## config.mk

```make
export PLATFORM = ihp-sg13g2
export DESIGN_NAME = lc3_memaccess_ctrl
export DESIGN_NICKNAME = d
export VERILOG_FILES = /design/src/rtl/lc3_memaccess_ctrl.sv
export SDC_FILE = /design/constraint.sdc
export NUM_CORES = 1
export LEC_CHECK = 0
export BUFFER_PORTS_ARGS = -buffer_cell sg13g2_buf_2
export CAP_MARGIN = 40
export CORE_UTILIZATION = 51
export CTS_BUF_LIST = sg13g2_buf_4 sg13g2_buf_8 sg13g2_buf_16
export CTS_CLUSTER_DIAMETER = 120
export DETAILED_ROUTE_END_ITERATION = 10
export PLACE_DENSITY = 0.81
export SYNTH_ARGS = -nofsm -noshare
export SYNTH_HDL_FRONTEND = slang
export SYNTH_SLANG_ARGS = --single-unit
```

## constraint.sdc

```tcl
create_clock -name clock -period 1.15 [get_ports clock]
set_input_delay 0.115 -clock clock [delete_from_list [all_inputs] [get_ports clock]]
set_output_delay 0.115 -clock clock [all_outputs]
set_load 0.1 [all_outputs]
```

## src/rtl/lc3_memaccess_ctrl.sv

```systemverilog
// LC-3 data-memory access sequencer for LD/LDR, LDI, ST/STR and STI.
// Optional stall timeout with an err output when LC3_MEMACCESS_TIMEOUT_EN is defined.
module lc3_memaccess_ctrl (
   input  logic        clock,
   input  logic        reset,
   input  logic        start,
   input  logic [1:0]  mem_op,
   input  logic [15:0] M_Addr,
   input  logic [15:0] M_Data,
   input  logic        DMem_ready,
   input  logic [15:0] memout,
   output logic [15:0] DMem_addr,
   output logic [15:0] Dmem_din,
   output logic        DMem_rd,
   output logic        DMem_en,
   output logic        busy,
   output logic        done,
`ifdef LC3_MEMACCESS_TIMEOUT_EN
   output logic        err,
`endif
   output logic [15:0] load_data
);

   localparam logic [1:0] OP_LD  = 2'b00;
   localparam logic [1:0] OP_LDI = 2'b01;
   localparam logic [1:0] OP_ST  = 2'b10;
   localparam logic [1:0] OP_STI = 2'b11;

   typedef enum logic [2:0] {
      S_IDLE = 3'd0,
      S_RD   = 3'd1,
      S_IND  = 3'd2,
      S_WR   = 3'd3,
      S_DONE = 3'd4
   } state_t;

   state_t      r_state;
   state_t      w_next;
   logic [1:0]  r_op;
   logic [15:0] r_addr;
   logic [15:0] r_data;
   logic [15:0] r_load;
   logic        w_tmo;

`ifdef LC3_MEMACCESS_TIMEOUT_EN
   logic [3:0]  r_cnt;
   logic        r_err;
   logic        w_wait;

   assign w_wait = (r_state == S_RD) || (r_state == S_IND) ||
                   (r_state == S_WR);
   // The 15th consecutive stall cycle forces completion.
   assign w_tmo  = w_wait && !DMem_ready && (r_cnt == 4'd14);

   always_ff @(posedge clock) begin
      if (!reset) begin
         r_cnt <= 4'd0;
         r_err <= 1'b0;
      end else begin
         r_err <= w_tmo;
         if (w_next != r_state)
            r_cnt <= 4'd0;
         else if (w_wait && !DMem_ready)
            r_cnt <= r_cnt + 4'd1;
      end
   end

   assign err = r_err;
`else
   assign w_tmo = 1'b0;
`endif

   // State register
   always_ff @(posedge clock) begin
      if (!reset)
         r_state <= S_IDLE;
      else
         r_state <= w_next;
   end

   // Next-state logic
   always_comb begin
      w_next = r_state;
      case (r_state)
         S_IDLE: begin
            if (start)
               w_next = (mem_op == OP_ST) ? S_WR : S_RD;
         end
         S_RD: begin
            if (DMem_ready) begin
               case (r_op)
                  OP_LDI:  w_next = S_IND;
                  OP_STI:  w_next = S_WR;
                  default: w_next = S_DONE;
               endcase
            end
         end
         S_IND: begin
            if (DMem_ready)
               w_next = S_DONE;
         end
         S_WR: begin
            if (DMem_ready)
               w_next = S_DONE;
         end
         S_DONE:  w_next = S_IDLE;
         default: w_next = S_IDLE;
      endcase
      if (w_tmo)
         w_next = S_DONE;
   end

   // Request latches, pointer chase and load capture
   always_ff @(posedge clock) begin
      if (!reset) begin
         r_op   <= 2'b00;
         r_addr <= 16'h0000;
         r_data <= 16'h0000;
         r_load <= 16'h0000;
      end else begin
         case (r_state)
            S_IDLE: begin
               if (start) begin
                  r_op   <= mem_op;
                  r_addr <= M_Addr;
                  r_data <= M_Data;
               end
            end
            S_RD: begin
               if (DMem_ready) begin
                  if (r_op == OP_LD)
                     r_load <= memout;
                  else
                     r_addr <= memout;
               end
            end
            S_IND: begin
               if (DMem_ready)
                  r_load <= memout;
            end
            default: ;
         endcase
      end
   end

   // Output decode
   always_comb begin
      DMem_en   = 1'b0;
      DMem_rd   = 1'b1;
      Dmem_din  = 16'h0000;
      DMem_addr = r_addr;
      case (r_state)
         S_RD, S_IND: begin
            DMem_en = 1'b1;
         end
         S_WR: begin
            DMem_en  = 1'b1;
            DMem_rd  = 1'b0;
            Dmem_din = r_data;
         end
         default: ;
      endcase
   end

   assign busy      = (r_state != S_IDLE);
   assign done      = (r_state == S_DONE);
   assign load_data = r_load;

endmodule

```

### Yosys cells after proc, flatten, opt, wreduce, memory -nomap -nowiden

Index checks and enable logic that the tools add are counted.

| word-level totals | value |
|---|---|
| bits in registers | 53 |
| bits of input ports | 54 |
| output and inout port bits | 52 |
| word-level logic and storage cells | 46 |

| cells by class | value |
|---|---|
| equality and inequality tests | 13 |
| muxes and demuxes | 17 |
| reduce and logical (&&, ||, !) cells | 11 |

Operator list:

| kind | count |
|---|---|
| two-way mux 16 bit | 7 |
| case mux 16 bit (2 select lines) | 2 |
| inequality test 2 bit (second input constant) | 5 |
| two-way mux 3 bit | 3 |
| case mux 3 bit (3 select lines) | 1 |
| AND reduction 4 bit | 2 |
| == test 3 x 2 -> 1 bit (second input constant) | 2 |
| case mux 3 bit (2 select lines) | 1 |
| == test 2 bit (second input constant) | 2 |
| nonzero test 2 bit | 2 |
| == test 3 x 1 -> 1 bit (second input constant) | 1 |
| == test 3 bit (second input constant) | 1 |
| zero test 3 bit | 1 |
| AND reduction 3 bit | 1 |
| nonzero test 3 bit | 1 |
| OR reduction 3 bit | 1 |
| == test 2 x 1 -> 1 bit (second input constant) | 1 |
| zero test 2 bit | 1 |
| two-way mux 1 bit | 2 |
| two-way mux 2 bit | 1 |
| inequality test 2 x 1 -> 1 bit (second input constant) | 1 |
| AND reduction 2 bit | 1 |
| OR reduction 2 bit | 1 |

### Depth between registers and ports, before layout

Gate-level depths: netlist (run 1).

| logic depth | value |
|---|---|
| depth after elaboration | 4 |
| gate-level depth with buffers | 7 |
| mapped depth without buffers | 4 |

### Worst setup path before layout (run 1)

No wires, ideal clock.

| timing | value |
|---|---|
| path type | register to output |
| start point | reg r_state[0] |
| end point | out DMem_en |
| arrival time | 1080 ps |
| required time | 1035 ps |
| path slack | -45 ps |
| cell stages (with the launch flop) | 4 |
| path buffers | 1 |
| cells stage by stage | dfrbpq_1 > buf_1 > nor2_1 > nor2_1 |

| between the ends | value |
|---|---|
| longest elaborated chain between the ends | 3 |
| elaborated cells on any way between the ends | 5 |
| classes of those cells | eq/ne: 3; mux: 1; reduce/logical: 1 |

RTL lines:

| element | RTL line | text |
|---|---|---|
| start: declaration | 37 | `state_t r_state;` |
| start signal: assignment | 78 | `r_state <= w_next;` |
| == test 3 x 2 -> 1 bit / == test 3 x 1 -> 1 bit (equally long branches) | 152 | `case (r_state)` |
| OR reduction 3 bit (no line) (*) | n/a |  |
| two-way mux 1 bit (*) | 152 |  |
| end: declaration | 15 | `output logic DMem_en,` |

Every way passes the cells marked *; elsewhere a longest branch is shown, timed or not.

### Worst setup path in the final report (run 1)

| timing | value |
|---|---|
| start point | reg r_state[1] |
| end point | out Dmem_din[0] |

| between the ends | value |
|---|---|
| longest elaborated chain between the ends | 2 |

RTL lines:

| element | RTL line | text |
|---|---|---|
| == test 3 x 2 -> 1 bit | 152 |  |
| two-way mux 16 bit | 152 |  |
| end: declaration | 13 | `output logic [15:0] Dmem_din,` |

Every way passes these cells.

==> results of run 1 <==
-- kinds of logic (layout without fill, tap and decap cells) --
kind of cell,after synthesis,after routing
and+or+nand+nor,122,122
AOI/OAI and AO/OA,21,21
muxes,50,50
buffers and inverters,25,165
other,1,53
DFF,53,53
-- sequential cells by signal, summed over array words and instances (netlist names) --
name,count
load_data,16
r_op,2
DMem_addr,16
r_state,3
r_data,16
-- final cells by class --
type | instances | area [um2] | area share
clock buffer | 9 | 131 | 0.0174
multi-input combinational | 193 | 2250 | 0.300
sequential | 53 | 2600 | 0.347
timing repair buffer | 149 | 2080 | 0.277
inverter | 4 | 32.7 | 0.00436
tie | 53 | 385 | 0.0513
clock inverter | 3 | 16.3 | 0.00218
-- worst max-delay path by stage --
stage                                 end  slack [ps]  depth (start not counted)
2_1_floorplan                Dmem_din[10]          10                          5
3_3_place_gp   DMem_addr[12]$_SDFFE_PN0P_          90                          5
3_5_place_dp   DMem_addr[12]$_SDFFE_PN0P_          70                          5
4_1_cts                       Dmem_din[0]           8                          5
5_1_grt                       Dmem_din[0]         -50                          5
6_report                      Dmem_din[0]          30                          5
-- power groups by stage --
| stage | Combinational, mW | Clock [mW] | Sequential (mW) |
|---|---|---|---|
| after floorplan | 0.409 | 0 | 3.00 |
| after global placement | 0.915 | 0 | 2.74 |
| after detailed placement | 0.930 | 0 | 2.75 |
| after CTS | 0.945 | 0.710 | 2.71 |
| after global routing | 1.02 | 0.770 | 2.72 |
| final | 0.969 | 0.683 | 2.71 |
-- cell usage in the layout (no fill, tap or decap) --
| cell type | Yosys | layout |
|---|---|---|
| dfrbpq_2 | 0 | 3 |
| buf_16 | 0 | 19 |
| nor2b_1 | 1 | 1 |
| o21ai_1 | 19 | 19 |
| nor2_1 | 7 | 5 |
| nand2_1 | 20 | 19 |
| buf_8 | 2 | 4 |
| tiehi | 1 | 53 |
| dfrbpq_1 | 53 | 50 |
| nand2_2 | 0 | 1 |
| nor2_2 | 1 | 3 |
| and2_1 | 68 | 51 |
| mux2_1 | 50 | 50 |
| a22oi_1 | 2 | 2 |
| nand2b_1 | 3 | 2 |
| nand2b_2 | 0 | 1 |
| buf_2 | 3 | 94 |
| nand4_1 | 16 | 16 |
| inv_1 | 4 | 5 |
| inv_4 | 0 | 2 |
| nor3_2 | 2 | 2 |
| nand3_1 | 3 | 3 |
| nor3_1 | 1 | 1 |
| and2_2 | 0 | 17 |
| buf_4 | 2 | 14 |
| buf_1 | 14 | 27 |
-- per-layer routing --
metal	share of wire	GRT usage	wire length, um
Metal2	0.52	0.230	5960
Metal5	0.00095	0	11
Metal3	0.43	0.127	4950
Metal4	0.054	0.00183	619
-- repair_timing --
item                                    CTS  global route
setup buffers                             4             5
pin swaps                                 1             2
endpoints found under the setup margin   16            34
hold buffers                              0             0
gates cloned                              0             0
resized for setup                        24            15
-- synth_stat cells, drive strengths merged, types with 2 or more instances --
library cell,count,area share
a22oi,2,0.0043
and2,68,0.12
nand4,16,0.035
inv,4,0.0043
dfrbpq,53,0.52
nand2,20,0.029
nor2,8,0.012
mux2,50,0.18
nand3,3,0.0054
o21ai,19,0.034
nand2b,3,0.0054
nor3,3,0.0083
buf,21,0.041
-- critical path: cells and delay by family, from the launching register on --
family	cells	cell delay, ps
simple gates	2	300
buf+inv	3	260
flops	1	210
==> flow_summary.json, run 1 <==
{
  "worst_ir_drop_vdd_v": 0.00628,
  "post_dp_cell_area_mm2": 0.00717,
  "internal_power_mw": 3.33,
  "fin_skew_ps": 4.27,
  "clkTransAtPathRegs_ps": 50,
  "fin_area_mm2": 0.00750,
  "cts_inserted_buffers": 9,
  "grt_overflow_total": 0,
  "reg2reg_to": "load_data[7]$_SDFFE_PN0P_",
  "crit_arrival_ps": 1000,
  "die_y_um": 134,
  "r2r_setup_slack_ps": 60,
  "synth_area_per_cell_um2": 18.5,
  "grt_pass1_wl_um": 17100,
  "p_leak_nw": 190,
  "cap_viol_max_count": 0,
  "timing.final.crit_share": 0.973,
  "drive_gt1_frac": 0.345,
  "r2r_start": "r_state[0]$_SDFFE_PN0P_",
  "synth_area_mm2": 0.00503,
  "worstSkewPairLatency_ps": 230,
  "synthFlopType": "dfrbpq_1",
  "cp-end-kind": "output port",
  "worstSetupPathType": "flip-flop to output port",
  "design.core.area_mm2": 0.00934,
  "drc_errors": 0,
  "cp_slowest_stage_delay_ps": 210,
  "combPwrFrac": 0.222,
  "fin_cells": 464,
  "holdPathEnd": "r_state[2]$_SDFFE_PN0P_",
  "cts-root-buf": "buf_4",
  "yosys_warnings": 1,
  "routabilityCongestion": 0.550,
  "cp_max_fo": 8,
  "setup-violations-final": 0,
  "synthSimpleGateAreaFrac": 0.219,
  "synth_mux_area_frac": 0.180,
  "cts_tree": "done",
  "startpoint_type": "flip-flop",
  "critical_path.startpoint": "r_state[1]$_SDFFE_PN0P_",
  "seqPwrFrac": 0.621,
  "whs_path_depth": 3,
  "whs_ps": 127,
  "clock_power_share": 0.157,
  "vias": 2450,
  "synth_comb_area_leader": "simple AND/OR/NAND/NOR gates",
  "hold_path.class": "primary input to flip-flop",
  "rsz0062_at_grt": "yes",
  "wl_per_cell_um": 24.9,
  "dp_hpwl_um": 9310,
  "drt_iter0_markers": 203,
  "p_switching_mw": 1.03,
  "dp.cells": 443,
  "initial_core_util": 0.539,
  "tightest_slew_ps": 227,
  "report.final.slew_viol_count": 0,
  "finalPower_mw": 4.36,
  "detail-route-antenna-nets": 0,
  "clock.fmax_mhz": 894,
  "place_ws_ps": 71.6,
  "nets": 517,
  "fill_cells": 356,
  "setup_slack_ps": 31.1,
  "ff2ff_path_depth": 6,
  "viasPerCell": 5.28,
  "area_growth_pct": 48.9,
  "synthXorXnorAreaFrac": 0,
  "num_rows": 25,
  "synth_cell_type_count": 20,
  "ys_ff_latch": 53,
  "cts_max_level": 3,
  "syn_inst": 272,
  "routed_wl_um": 11500,
  "slew_headroom": 0.910,
  "io-pin-count": 106,
  "chipWidth_um": 134,
  "antennaDiodeCount": 0,
  "antenna_found_initial": 0,
  "switching_share": 0.237,
  "min_period_ps": 1120,
  "power_per_cell_area_mw_per_mm2": 582,
  "crit_path_top_delay_cell": "dfrbpq_2",
  "hold_viol": 0,
  "grt_pass1_vias": 2498,
  "fp.dieArea_mm2": 0.0181,
  "cp.required_ps": 1030,
  "grt.total_usage": 0.0865,
  "cts.sinks": 53,
  "tns_ps": 0,
  "cts_buffer_depth": 2,
  "nWellTaps": 0,
  "grt_max_degree": 9,
  "hold_start": "DMem_ready",
  "synth_compound_area_frac": 0.0385,
  "ys_seq_area_frac": 0.516,
  "drv_fanout": 0,
  "io_buffers": 105,
  "drtPass1Iterations": 5,
  "crit_chain": "inv_4, nor3_2, buf_8, and2_2, buf_16",
  "fin_util": 0.802,
  "status": "finished, final reports clean"
}
Note: power is estimated with default switching activity, not from simulation.
==> run 2: changes to the inputs <==
--- a/config.mk
+++ b/config.mk
@@ -11,6 +11,7 @@
 export CTS_BUF_LIST = sg13g2_buf_4 sg13g2_buf_8 sg13g2_buf_16
 export CTS_CLUSTER_DIAMETER = 120
 export DETAILED_ROUTE_END_ITERATION = 10
+export MAX_ROUTING_LAYER = Metal4
 export PLACE_DENSITY = 0.81
 export SYNTH_ARGS = -nofsm -noshare
 export SYNTH_HDL_FRONTEND = slang
==> run 2 against run 1 <==
Effect of this change: hold slack worse by 11 ps; core utilization unchanged; sequential share of layout area unchanged; critical endpoint unchanged.
==> flow_summary.json, run 2 (synthesized netlist as in run 1, its figures left out) <==
{
  "r2r_start": "r_state[1]$_SDFFE_PN0P_",
  "viasPerCell": 5.22,
  "power_per_cell_area_mw_per_mm2": 583,
  "rsz0062_at_grt": "yes",
  "wl_metal3_um": 4970,
  "fp.dieArea_mm2": 0.0181,
  "die_y_um": 134,
  "dr.max_layer_used": "Metal4",
  "clock.fmax_mhz": 883,
  "cp_max_fo": 8,
  "initial_core_util": 0.539,
  "critical_path.startpoint": "r_state[1]$_SDFFE_PN0P_",
  "io-pin-count": 106,
  "hold_path.class": "primary input to flip-flop",
  "post_dp_cell_area_mm2": 0.00717,
  "nets": 517,
  "cts_buffer_depth": 2,
  "drive_gt1_frac": 0.345,
  "ff2ff_path_depth": 7,
  "fin_area_mm2": 0.00750,
  "grt_max_degree": 9,
  "grt_overflow_total": 0,
  "status": "finished, final reports clean",
  "cp.required_ps": 1030,
  "r2r_setup_slack_ps": 60,
  "fin_util": 0.802,
  "dp_hpwl_um": 9310,
  "wirelength_metal2_um": 6350,
  "min_period_ps": 1130,
  "cts-root-buf": "buf_4",
  "worst_ir_drop_vdd_v": 0.00629,
  "nWellTaps": 0,
  "p_leak_nw": 190,
  "worstSkewPairLatency_ps": 240,
  "clkTransAtPathRegs_ps": 50,
  "grt_pass1_vias": 2525,
  "drt_iter0_markers": 172,
  "timing.final.crit_share": 0.985,
  "io_buffers": 105,
  "cts_inserted_buffers": 9,
  "crit_end": "Dmem_din[0]",
  "routabilityCongestion": 0.687,
  "wl_metal4_um": 312,
  "routed_wl_um": 11600,
  "antennaDiodeCount": 0,
  "wl_per_cell_um": 25.1,
  "cts_max_level": 3,
  "place_ws_ps": 71.6,
  "cap_viol_max_count": 0,
  "num_rows": 25,
  "crit_arrival_ps": 1020,
  "drc_errors": 0,
  "worstSetupPathType": "flip-flop to output port",
  "setup-violations-final": 0,
  "setup_slack_ps": 17.6,
  "final_cell_mix": "buf_2, tiehi, and2_1",
  "detail-route-antenna-nets": 0,
  "chipWidth_um": 134,
  "cp-end-kind": "output port",
  "cts.sinks": 53,
  "fin_skew_ps": 5.72,
  "slew_headroom": 0.910,
  "report.final.slew_viol_count": 0,
  "final_common_cell": "buf_2",
  "cts_tree": "done",
  "grt.total_usage": 0.120,
  "area_growth_pct": 48.9,
  "drtPass1Iterations": 5,
  "tightest_slew_ps": 226,
  "drv_fanout": 0,
  "hold_viol": 0,
  "antenna_found_initial": 0,
  "vias": 2420,
  "cts-hold-fix-buffers": 0,
  "reg2reg_to": "r_data[6]$_SDFFE_PN0P_",
  "startpoint_type": "flip-flop",
  "design.core.area_mm2": 0.00934,
  "grt_pass1_wl_um": 17100
}
run 2: cell counts in the layout (fill, tap and decap cells not counted):
No cell type changed its count.
run 2: how the worst min path moves through the flow:
stage	startpoint	end	slack (ps)	cells past startpoint
6_report	DMem_ready	r_state[2]$_SDFFE_PN0P_	120	3
4_1_cts	DMem_ready	r_state[2]$_SDFFE_PN0P_	110	3
3_5_place_dp	DMem_addr[14]$_SDFFE_PN0P_	DMem_addr[14]$_SDFFE_PN0P_	290	2
5_1_grt	M_Data[13]	r_data[13]$_SDFFE_PN0P_	120	3
3_3_place_gp	DMem_addr[0]$_SDFFE_PN0P_	DMem_addr[0]$_SDFFE_PN0P_	280	2
2_1_floorplan	DMem_ready	r_state[2]$_SDFFE_PN0P_	240	2
run 2: area by class of cell:
class	count	area [um2]
fillers	356	1850
tie cells	53	385
clock buffers	9	131
multi-input cells	193	2250
repair buffers	149	2080
clock inverters	3	16.3
flip-flops and latches	53	2600
inverters	4	32.7
run 2: worst max-delay path: stages, from the launching register on:
cell and delay, ps:
dfrbpq_2 220, inv_4 30, nor3_2 170, buf_8 130, and2_2 130, buf_16 100
run 2: where the power goes:
part	switching, mW	internal (mW)
Combinational	0.597	0.373
Clock	0.395	0.296
Sequential	0.0501	2.66
Total	1.04	3.33
run 2: what timing repair did:
action	in CTS	in global routing
gates resized for setup	24	15
setup endpoints to repair	16	34
cloned	0	0
setup buffers	4	5
hold endpoints to repair	0	0
pin swaps	1	2
run 2: metal layers:
layer / GRT usage / vias to the layer above
Metal5: - / -
Metal3: 0.127 / 56
Metal4: 0.00130 / 0
Metal2: 0.230 / 1073
Metal1: - / 1291
run 2: metrics by stage:
step	cells	setup TNS (ps)	power (mW)	hold slack, ps
after CTS	459	0	4.36	110
after global routing	464	-629	4.51	117
final	464	0	4.37	116
after detailed placement	443	0	3.68	291
after floorplan	324	0	3.41	240
after global placement	442	0	3.66	281
